File: src/rtl/pix_stream_tx.sv
// Unpacks 32-bit DMA words into a stream of 8-bit gray pixels for the filter,
// tracking row/frame position and flagging frames whose length does not match.
module pix_stream_tx #(
  parameter int LINE_W    = 1024,
  parameter int FRAME_PIX = 1048576
) (
  input  logic        clk,
  input  logic        rst_n,
  input  logic [31:0] s_axi_data,
  input  logic [3:0]  s_axi_keep,
  input  logic        s_axi_last,
  input  logic        s_axi_valid,
  output logic        s_axi_ready,
  output logic [7:0]  axi_data_out,
  output logic [3:0]  axi_keep,
  output logic        axi_last,
  output logic        axi_valid,
  input  logic        gauss_axi_ready,
  output logic        frame_done,
  output logic        frame_err
);

  localparam int COL_W = (LINE_W > 1) ? $clog2(LINE_W) : 1;
  localparam int PIX_W = (FRAME_PIX > 1) ? $clog2(FRAME_PIX) : 1;
  localparam logic [COL_W-1:0] COL_MAX = COL_W'(LINE_W - 1);
  localparam logic [PIX_W-1:0] PIX_MAX = PIX_W'(FRAME_PIX - 1);

  logic [31:0]      holdData_q, holdData_d;
  logic [3:0]       holdMask_q, holdMask_d;
  logic             holdLast_q, holdLast_d;
  logic [COL_W-1:0] col_q, col_d;
  logic [PIX_W-1:0] pix_q, pix_d;
  logic             done_q, done_d;
  logic             err_q, err_d;

  logic [3:0] selOneHot;
  logic [7:0] selByte;
  logic [3:0] remainMask;
  logic       beatFire;
  logic       finalByte;
  logic       wordAccept;
  logic       emptyLast;

  // Lowest pending byte is always the one on the output; skipped bytes never cost a cycle.
  always_comb begin
    selOneHot = 4'b0000;
    selByte   = holdData_q[7:0];
    if (holdMask_q[0]) begin
      selOneHot = 4'b0001;
      selByte   = holdData_q[7:0];
    end else if (holdMask_q[1]) begin
      selOneHot = 4'b0010;
      selByte   = holdData_q[15:8];
    end else if (holdMask_q[2]) begin
      selOneHot = 4'b0100;
      selByte   = holdData_q[23:16];
    end else if (holdMask_q[3]) begin
      selOneHot = 4'b1000;
      selByte   = holdData_q[31:24];
    end
  end

  assign axi_valid    = |holdMask_q;
  assign axi_keep     = {3'b000, axi_valid};
  assign axi_data_out = axi_valid ? selByte : 8'h00;
  assign axi_last     = axi_valid && (col_q == COL_MAX);
  assign frame_done   = done_q;
  assign frame_err    = err_q;

  assign remainMask  = holdMask_q & ~selOneHot;
  assign beatFire    = axi_valid && gauss_axi_ready;
  assign finalByte   = beatFire && (remainMask == 4'b0000);
  assign s_axi_ready = rst_n && ((holdMask_q == 4'b0000) || finalByte);
  assign wordAccept  = s_axi_valid && s_axi_ready;
  assign emptyLast   = wordAccept && (s_axi_keep == 4'b0000) && s_axi_last;

  // Frame bookkeeping: a full count always completes the frame; a last-flagged word
  // ending early, or a count wrapping before the last flag, is reported as an error.
  always_comb begin
    holdData_d = holdData_q;
    holdMask_d = holdMask_q;
    holdLast_d = holdLast_q;
    col_d      = col_q;
    pix_d      = pix_q;
    done_d     = 1'b0;
    err_d      = 1'b0;

    if (beatFire) begin
      holdMask_d = remainMask;
      if (pix_q == PIX_MAX) begin
        pix_d  = '0;
        col_d  = '0;
        done_d = 1'b1;
        if (!(holdLast_q && finalByte)) begin
          err_d = 1'b1;
        end
      end else if (holdLast_q && finalByte) begin
        pix_d = '0;
        col_d = '0;
        err_d = 1'b1;
      end else begin
        pix_d = pix_q + PIX_W'(1);
        col_d = (col_q == COL_MAX) ? '0 : col_q + COL_W'(1);
      end
    end

    if (wordAccept) begin
      holdData_d = s_axi_data;
      holdMask_d = s_axi_keep;
      holdLast_d = s_axi_last;
    end

    if (emptyLast) begin
      pix_d = '0;
      col_d = '0;
      err_d = 1'b1;
    end
  end

  always_ff @(posedge clk or negedge rst_n) begin
    if (!rst_n) begin
      holdData_q <= '0;
      holdMask_q <= '0;
      holdLast_q <= 1'b0;
      col_q      <= '0;
      pix_q      <= '0;
      done_q     <= 1'b0;
      err_q      <= 1'b0;
    end else begin
      holdData_q <= holdData_d;
      holdMask_q <= holdMask_d;
      holdLast_q <= holdLast_d;
      col_q      <= col_d;
      pix_q      <= pix_d;
      done_q     <= done_d;
      err_q      <= err_d;
    end
  end

endmodule

File: config.mk
export PLATFORM = asap7
export DESIGN_NAME = pix_stream_tx
export DESIGN_NICKNAME = d
export VERILOG_FILES = /design/src/rtl/pix_stream_tx.sv
export SDC_FILE = /design/constraint.sdc
export NUM_CORES = 1
export LEC_CHECK = 0
export ABC_AREA = 1
export BUFFER_PORTS_ARGS = -buffer_cell BUFx2_ASAP7_75t_R
export CAP_MARGIN = 20
export CORE_MARGIN = 1.2
export CORE_UTILIZATION = 30
export CORNER = TC
export DETAILED_ROUTE_END_ITERATION = 10
export PLACE_DENSITY_LB_ADDON = 0.1
export SLEW_MARGIN = 25
export SYNTH_ARGS = -nofsm -noshare
export SYNTH_HDL_FRONTEND = slang
export SYNTH_SLANG_ARGS = --single-unit
File: constraint.sdc
# times in ps, capacitances in fF
create_clock -name clk -period 399 [get_ports clk]
set_input_delay 39.9 -clock clk [delete_from_list [all_inputs] [get_ports clk]]
set_output_delay 39.9 -clock clk [all_outputs]
set_load 2 [all_outputs]
==> metrics.cfg, run 1 <==
[die]
die_x_um = 17.2
core-area_um2 = 214
die_h_um = 17.2
initial_core_util_pct = 30.6
ios = 58
dieArea_um2 = 295
row_count = 54

[setup_path]
reg2reg_to = holdData_q[5]$_DFFE_PN0P_
cp.arrival_ps = 329
worstPathMaxFanout = 9
crit_end = axi_data_out[2]
required_ps = 359
reg2reg_from = holdMask_q[2]$_DFFE_PN0P_
rrSetupSlack_ps = 46
critPathKind = register to primary output
critPathLaunch = holdMask_q[1]$_DFFE_PN0P_
ff2ff_path_depth = 8
critPathLaunchType = register
end_kind = primary output

[clock_network]
cts-resized-gates = 0
cts.sinks = 69
clock_latency_ps = 65
clockRootBuffer = BUFx4
tritoncts = built
htree_levels = 3
cts_buffers = 9
path_clk_slew_ps = 25
ctsLongestPathBuffers = 2

[logic_synthesis]
synthDistinctLibCells = 38
synth_area_um2 = 65.6
ys_top_cells_by_count = NOR2x1 (75), DFFASRHQNx1 (69), NAND2x1 (42), INVx1 (39)
synthFlopType = DFFASRHQNx1
syn_inst = 451
synth_seq_area_share_pct = 39.9
syn_avg_cell_area_um2 = 0.145
synth_largest_area_cell = DFFASRHQNx1
yosysTopAreaCellShare_pct = 39.9
async_flop_share_pct = 100
ys_seq_elements = 69
yosysMostFrequentCell = NOR2x1
ys.warnings.count = 1
netlist_top_cells_area = DFFASRHQNx1 (40%), NOR2x1 (10%), NAND2x1 (5.6%)

[final_layout]
finalNonFillerCells = 726
n_antenna_cell = 0
drive_above_1_share_pct = 33.8
final_area_um2 = 78.3
nNetsFinal = 654
syn_to_final_growth_pct = 19.5
fin_util_pct = 36.6

[grt]
grt_pass1_wl_um = 2250
grt_max_degree = 69
grt-ovfl-total = 0
grt_pass1_vias = 4299
grt.total_usage_pct = 5.98

[timing]
period_share_pct = 92.5
worst_pin_slew_ps = 122
max_freq_ghz = 2.71
fin_tns_setup_ps = 0
worst_slack_ps = 29.8
hold_viol = 0
setup_violations = 0
relSlewSlack_pct = 61.8
period_minus_slack_ps = 369
rsz0062_at_grt = no
skew_ps = 4.43
drv_slew = 0

[detailed_routing]
num_vias = 4454
m4WireLength_um = 83
drtIter0Drc = 70
ant_nets = 0
remaining_drc_errors = 0
wl_m3_um = 702
post_drt_wl_per_cell_um = 1.96
dr.pass1.iters = 4
m2_length_um = 592
routed_via_density = 6.13
routed_wl_um = 1420

[power_and_ir_drop]
power.density_nw_per_um2 = 14300
p_leak_nw = 51.6
ir_drop_v = 0.00440

[placement]
dp_slack_ps = 45.0
place_inst = 670
io_buffer_count = 54
gp_congestion = 0.533
placed_area_um2 = 73.5
hpwl_um = 1010

[status]
status = finished clean

[flow_run]
max_cap_viol_count = 0

[min_path]
hold_class = primary input to register

## critical path: stages (launching register included)
cell and delay (ps):
DFFASRHQNx1 66, BUFx3 37, INVx1 49, NAND2x1 21
OA211x2 42, OA21x2 24, BUFx2 21
## layer usage
metal	GRT usage, %	part of all wire [%]
M5	1.76	3.2
M6	0	0
M7	0	0
M4	1.87	5.8
M3	11.9	49
M2	13.6	42
## state kept, by name, summed over array words and instances, names as in the netlist
| name | cells |
|---|---|
| holdData_q | 32 |
| pix_q | 20 |
| col_q | 10 |
| holdMask_q | 4 |
| frame_done | 1 |
| frame_err | 1 |
| holdLast_q | 1 |
## per-stage QoR
| step | hold slack (ps) | power (mW) |
|---|---|---|
| 6_report | 8.74 | 1.12 |
| 5_1_grt | 3.90 | 1.18 |
| 4_1_cts | 6.13 | 1.14 |
| 3_5_place_dp | 41.2 | 0.982 |
| 3_3_place_gp | 41.3 | 0.977 |
| 2_1_floorplan | 18.7 | 0.912 |
## repair_timing
action,4_1_cts,5_1_grt
endpoints found under the setup margin,8,0
hold endpoints to repair,38,0
hold buffers,39,0
setup buffers,1,0
## logic make-up (layout without fill, tap and decap cells)
| kind of cell | count (synthesis) | in the layout | share of synthesized area [%] |
|---|---|---|---|
| compound gates | 134 | 134 | 23.3 |
| xor+xnor | 8 | 8 | 1.96 |
| simple gates | 166 | 166 | 25.8 |
| other cells | 2 | 72 | 0.133 |
| buf+inv | 72 | 169 | 8.96 |
| flops | 69 | 69 | 39.9 |
## layout by cell type, fill, tap and decap left out, drive strengths merged
master       n
OA21        10
OAI21       29
OR5          1
NAND2       47
OA22         4
TIELO        3
AND4         1
CKINVDC      1
AND2         7
OA31         1
NAND3       15
AO21        45
AOI211       4
OR3          2
INV         48
XOR2         7
OAI22        3
AOI21       26
AO22         1
AND3         4
DFFASRHQN   69
BUF        120
NOR2        78
OA211        8
TIEHI       69
AOI22        3
NOR3         9
OR2          2
XNOR2        1
## where the power goes
group	leakage (nW)	internal, mW	total (mW)	switching (mW)
clock	2.01	0.0591	0.145	0.0856
combinational	38.4	0.288	0.618	0.330
sequential	11.2	0.278	0.360	0.0815
total	51.6	0.625	1.12	0.497
## area by class of cell
class                      count  area (µm²)
clock buffer                  10        1.12
clock inverter                 6       0.744
fill                        1070         136
inverter                      43        2.06
multi-input combinational    308        33.4
sequential                    69        26.2
tap                          108        3.15
tie                           72        3.15
timing repair buffer         110        8.50
## how the worst min path moves through the flow
| stage | depth (start not counted) | start | slack [ps] | end |
|---|---|---|---|---|
| after floorplan | 0 | rst_n | 19 | col_q[0]$_DFFE_PN0P_ |
| after global placement | 1 | rst_n | 41 | pix_q[17]$_DFFE_PN0P_ |
| after detailed placement | 1 | rst_n | 41 | pix_q[17]$_DFFE_PN0P_ |
| after CTS | 4 | s_axi_keep[2] | 6 | holdMask_q[2]$_DFFE_PN0P_ |
| after global routing | 4 | s_axi_keep[2] | 4 | holdMask_q[2]$_DFFE_PN0P_ |
| final | 4 | s_axi_keep[2] | 9 | holdMask_q[2]$_DFFE_PN0P_ |
Note: power is estimated with default switching activity, not from simulation.
==> inputs of run 2 (changes only) <==
clock period = 460 ps   (was 399 ps; I/O delays follow)
==> run 2 against run 1 <==
Against the previous run: via count decreased by 0.88%; utilization is 0.29 points lower; critical path depth unchanged; total power decreased by 14%; wire length decreased by 0.63%; combinational power decreased by 15%; clock power decreased by 14%; sequential power shrank 12%; first-iteration DRC count rose by 17%; non-clock buffer count down 5; cell area shrank 0.80%; critical endpoint is now axi_data_out[1]; largest cell class unchanged; highest routed layer unchanged.
==> metrics.cfg, run 2 (synthesis gave the netlist of run 1 again) <==
[detailed_routing]
routed_wl_um = 1410  ; was 1420 µm
dr.pass1.iters = 3  ; was 4
post_drt_wl_per_cell_um = 1.96  ; about the same
remaining_drc_errors = 0  ; unchanged
ant_nets = 0  ; unchanged
routed_via_density = 6.12  ; was 6.13
drtIter0Drc = 82  ; was 70
num_vias = 4415  ; was 4454

[die]
row_count = 54  ; unchanged
dieArea_um2 = 295  ; unchanged
die_h_um = 17.2  ; unchanged
initial_core_util_pct = 30.6  ; unchanged
die_x_um = 17.2  ; unchanged
core-area_um2 = 214  ; unchanged
ios = 58  ; unchanged

[power_and_ir_drop]
finalPower_mw = 0.969  ; was 1.12 mW
p_leak_nw = 51.1  ; was 51.6 nW
power.density_nw_per_um2 = 12500  ; was 14300 nW/µm²
ir_drop_v = 0.00341  ; was 0.00440 V

[setup_path]
critPathLaunch = holdMask_q[1]$_DFFE_PN0P_  ; unchanged
worstPathMaxFanout = 9  ; unchanged
rrSetupSlack_ps = 71  ; was 46 ps
required_ps = 414  ; was 359 ps
reg2reg_from = holdMask_q[3]$_DFFE_PN0P_  ; was holdMask_q[2]$_DFFE_PN0P_
critPathKind = register to primary output  ; unchanged
end_kind = primary output  ; unchanged
critPathLaunchType = register  ; unchanged
cp.arrival_ps = 378  ; was 329 ps

[final_layout]
nNetsFinal = 649  ; was 654
finalNonFillerCells = 721  ; was 726
largest_register_ffs = 32  ; unchanged
fillers = 1108  ; was 1070
largest_register = holdData_q  ; unchanged
fin_util_pct = 36.3  ; was 36.6%
final_common_cell = BUFx2  ; unchanged
layout_common_cells = BUFx2 (92), NOR2x1 (75), DFFASRHQNx1 (69), TIEHIx1 (69), NAND2x1 (42)  ; was BUFx2 (93), NOR2x1 (75), DFFASRHQNx1 (69), TIEHIx1 (69), NAND2x1 (42)
n_antenna_cell = 0  ; unchanged
final_area_um2 = 77.7  ; was 78.3 µm²
reg_top3 = holdData_q (32), pix_q (20), col_q (10)  ; unchanged
syn_to_final_growth_pct = 18.5  ; was 19.5%
ff_latch_area_um2 = 26.2  ; unchanged
multi_input_area_um2 = 33.4  ; unchanged
drive_above_1_share_pct = 33.3  ; was 33.8%

[timing]
max_freq_ghz = 2.36
drv_slew = 0  ; unchanged
setup_violations = 0  ; unchanged
relSlewSlack_pct = 49.1  ; was 61.8%
whs_ps = 12.2  ; was 8.74 ps
hold_viol = 0  ; unchanged
period_minus_slack_ps = 424
worst_slack_ps = 36.0  ; was 29.8 ps
skew_ps = 4.15  ; was 4.43 ps
fin_tns_setup_ps = 0  ; unchanged
worst_pin_slew_ps = 163  ; was 122 ps
period_share_pct = 92.2
rsz0062_at_grt = no  ; unchanged

[clock_network]
ctsLongestPathBuffers = 2  ; unchanged
htree_levels = 3  ; unchanged
cts_buffers = 9  ; unchanged
path_clk_slew_ps = 26  ; was 25 ps
clock_latency_ps = 64  ; was 65 ps
cts-resized-gates = 0  ; unchanged
cts.sinks = 69  ; unchanged
tritoncts = built  ; unchanged
clockRootBuffer = BUFx4  ; unchanged

[grt]
grt.total_usage_pct = 5.91  ; was 5.98%
grt-ovfl-total = 0  ; unchanged
grt_pass1_vias = 4145  ; was 4299
grt_max_degree = 53  ; was 69
grt_pass1_wl_um = 2210  ; was 2250 µm

[placement]
placed_area_um2 = 73.3  ; was 73.5 µm²
dp_slack_ps = 74.1  ; was 45.0 ps
io_buffer_count = 54  ; unchanged
place_inst = 667  ; was 670
gp_congestion = 0.546  ; was 0.533
hpwl_um = 1030  ; was 1010 µm

[min_path]
hold_class = primary input to async pin  ; was primary input to register

[flow_run]
max_cap_viol_count = 0  ; unchanged

[status]
status = finished clean  ; unchanged

run 2: cell types whose count changed in the layout (fill, tap and decap cells not counted):
cell,before,now
BUFx2,93,92
INVx3,5,4
BUFx10,1,0
INVx5,4,5
BUFx3,13,9
CKINVDCx5p33,1,0
BUFx8,0,1
INVx6,0,1
run 2: final cells by class:
type | instances | share of cell area (%)
Multi-Input combinational cell | 308 | 43.0
Sequential cell | 69 | 33.7
Timing Repair Buffer | 105 | 10.4
Tap cell | 108 | 4.05
Tie cell | 72 | 4.05
Inverter | 43 | 2.65
Clock buffer | 10 | 1.41
Clock inverter | 6 | 0.732
run 2: what timing repair did:
action,CTS,global route
hold endpoints to repair,46,8
setup buffers,0,0
hold buffers,30,8
run 2: path summary, 6_finish.rpt:
kind,endpoint,cells past startpoint
setup / recovery,axi_data_out[1],6
min in group clk,holdMask_q[1]$_DFFE_PN0P_,4
hold reg to reg,pix_q[3]$_DFFE_PN0P_,1
max in group asynchronous,holdData_q[14]$_DFFE_PN0P_,3
hold / removal,pix_q[17]$_DFFE_PN0P_,2
setup reg to reg,holdData_q[24]$_DFFE_PN0P_,9
run 2: power breakdown:
group | switching [mW] | internal, mW | total, mW
Sequential | 0.0761 | 0.242 | 0.318
Combinational | 0.280 | 0.246 | 0.526
Clock | 0.0749 | 0.0499 | 0.125
run 2: per-layer routing:
metal	up-vias	routed length (µm)	GRT usage, %
M2	2507	617	14.0
M3	155	676	11.4
M5	0	49	2.15
M7	-	0	0
M6	0	0	0
M4	37	71	1.29
M1	1716	-	-
run 2: worst max-delay path, cell delays in order, from the launching register on:
cell	delay, ps
DFFASRHQNx1	97
BUFx3	48
INVx1	50
NAND2x1	23
OA211x2	44
OA21x2	24
BUFx2	21
==> inputs of run 3 (changes only) <==
CTS_BUF_LIST = BUFx16f_ASAP7_75t_R   (was not set)
==> run 3 against run 2 <==
Against the previous run: register-to-register slack better by 3 ps; largest power group unchanged; critical path type unchanged; sequential share of layout area is 0.40 points higher; global-route usage hardly changed; critical endpoint unchanged; setup slack better by 21 ps; maximum frequency is 5.3% higher.
==> metrics.cfg, run 3 (synthesis gave the netlist of run 1 again) <==
[status]
status = finished clean  ; unchanged

[setup_path]
slowest_delay_ps = 92  ; was 97 ps
cp.arrival_ps = 357  ; was 378 ps
worstPathMaxFanout = 9  ; unchanged
critPathBufInv = 3  ; unchanged
end_kind = primary output  ; unchanged
rrSetupSlack_ps = 74  ; was 71 ps
required_ps = 414  ; about the same
cp_num_cells = 6  ; unchanged
slowest_stage = DFFASRHQNx1  ; unchanged
critPathLaunchType = register  ; unchanged
cp_top_family = buffers and inverters  ; unchanged
critical_path.cell_chain = BUFx3, INVx1, NAND2x1, OA211x2, OA21x2, BUFx2  ; unchanged
ff2ff_path_depth = 9  ; unchanged
critPathKind = register to primary output  ; unchanged

[detailed_routing]
ant_nets = 0  ; unchanged
drtIter0Drc = 87  ; was 82
routed_via_density = 6.21  ; was 6.12
wl_m3_um = 671  ; was 676 µm
m4WireLength_um = 71  ; unchanged
num_vias = 4239  ; was 4415
post_drt_wl_per_cell_um = 2.05  ; was 1.96 µm
m2_length_um = 608  ; was 617 µm
routed_wl_um = 1400  ; was 1410 µm
remaining_drc_errors = 0  ; unchanged
dr.pass1.iters = 4  ; was 3

[power_and_ir_drop]
power.density_nw_per_um2 = 14000  ; was 12500 nW/µm²
p_leak_nw = 51.8  ; was 51.1 nW
ir_drop_v = 0.00374  ; was 0.00341 V

[die]
die_x_um = 17.2  ; unchanged
core-area_um2 = 214  ; unchanged
dieArea_um2 = 295  ; unchanged
die_h_um = 17.2  ; unchanged
ios = 58  ; unchanged
initial_core_util_pct = 30.6  ; unchanged
row_count = 54  ; unchanged

[grt]
grt_max_degree = 53  ; unchanged
grt-ovfl-total = 0  ; unchanged
grt.total_usage_pct = 5.92  ; was 5.91%
grt_pass1_wl_um = 2200  ; was 2210 µm
grt_pass1_vias = 3984  ; was 4145

[placement]
place_inst = 667  ; unchanged
hpwl_um = 1030  ; unchanged
io_buffer_count = 54  ; unchanged
placed_area_um2 = 73.3  ; unchanged
gp_congestion = 0.546  ; unchanged
dp_slack_ps = 74.1  ; unchanged

[clock_network]
path_clk_slew_ps = 11  ; was 26 ps
htree_levels = 3  ; unchanged
cts_buffers = 9  ; unchanged
cts.sinks = 69  ; unchanged
tritoncts = built  ; unchanged
clock_latency_ps = 48  ; was 64 ps
cts-resized-gates = 0  ; unchanged
postCtsSetupBuffers = 0  ; unchanged
postCtsHoldBufs = 0  ; was 30
ctsLongestPathBuffers = 2  ; unchanged
clockRootBuffer = BUFx16f  ; was BUFx4

[final_layout]
reg_top3 = holdData_q (32), pix_q (20), col_q (10)  ; unchanged
largest_register_ffs = 32  ; unchanged
nNetsFinal = 611  ; was 649
fillers = 1094  ; was 1108
largest_register = holdData_q  ; unchanged
drive_above_1_share_pct = 28.9  ; was 33.3%
finalNonFillerCells = 683  ; was 721
layout_common_cells = NOR2x1 (75), DFFASRHQNx1 (69), TIEHIx1 (69)  ; was BUFx2 (92), NOR2x1 (75), DFFASRHQNx1 (69), TIEHIx1 (69), NAND2x1 (42)
n_antenna_cell = 0  ; unchanged
final_area_um2 = 76.8  ; was 77.7 µm²
final_common_cell = NOR2x1  ; was BUFx2
syn_to_final_growth_pct = 17.1  ; was 18.5%

[timing]
period_minus_slack_ps = 403  ; was 424 ps
period_share_pct = 87.5  ; was 92.2%
max_freq_ghz = 2.48  ; was 2.36 GHz
relSlewSlack_pct = 49.5  ; was 49.1%
fin_tns_setup_ps = 0  ; unchanged
setup_violations = 0  ; unchanged
skew_ps = 3.59  ; was 4.15 ps
rsz0062_at_grt = no  ; unchanged
worst_pin_slew_ps = 162  ; was 163 ps
worst_slack_ps = 57.3  ; was 36.0 ps
hold_viol = 0  ; unchanged
whs_ps = 16.2  ; was 12.2 ps
drv_slew = 0  ; unchanged

[min_path]
hold_class = primary input to async pin  ; unchanged

[flow_run]
max_cap_viol_count = 0  ; unchanged

-- run 3: changes by cell type in the layout (fill, tap and decap cells not counted) --
cell / before / now
BUFx16f: 0 / 9
BUFx2: 92 / 54
BUFx4: 9 / 0
BUFx8: 1 / 0
INVx2: 0 / 1
-- run 3: layout make-up --
type	instances	area [µm²]	area share [%]
Clock buffer	9	2.89	3.76
Clock inverter	7	0.627	0.817
Inverter	43	2.06	2.68
Multi-Input combinational cell	308	33.4	43.6
Sequential cell	69	26.2	34.1
Tap cell	108	3.15	4.10
Tie cell	72	3.15	4.10
Timing Repair Buffer	67	5.31	6.91
-- run 3: worst paths after layout --
path                                      startpoint                          to
setup reg to reg           holdMask_q[3]$_DFFE_PN0P_   holdData_q[8]$_DFFE_PN0P_
setup / recovery           holdMask_q[1]$_DFFE_PN0P_             axi_data_out[1]
hold / removal                                 rst_n       pix_q[17]$_DFFE_PN0P_
max in group asynchronous                      rst_n  holdData_q[14]$_DFFE_PN0P_
hold reg to reg                 pix_q[3]$_DFFE_PN0P_        pix_q[3]$_DFFE_PN0P_
min in group clk                       s_axi_keep[1]   holdMask_q[1]$_DFFE_PN0P_
-- run 3: metal layers --
| metal | vias up | part of all wire (%) | global-route usage, % |
|---|---|---|---|
| M1 | 1640 | - | - |
| M2 | 2424 | 43 | 13.9 |
| M3 | 138 | 48 | 11.4 |
| M4 | 37 | 5.1 | 1.39 |
| M5 | 0 | 3.6 | 2.28 |
| M6 | 0 | 0 | 0 |
| M7 | - | 0 | 0 |
-- run 3: report_power, final --
part / leakage (nW) / internal, mW / switching, mW
Clock: 5.35 / 0.142 / 0.0912
Combinational: 35.3 / 0.242 / 0.278
Sequential: 11.2 / 0.244 / 0.0759
Total: 51.8 / 0.627 / 0.445
-- run 3: metrics by stage --
| stage | util [%] | power, mW |
|---|---|---|
| floorplan | - | 0.791 |
| global placement | 34.2 | 0.846 |
| detailed placement | 34.2 | 0.849 |
| CTS | 35.9 | 1.08 |
| global route | 35.9 | 1.12 |
| finish | 35.9 | 1.07 |
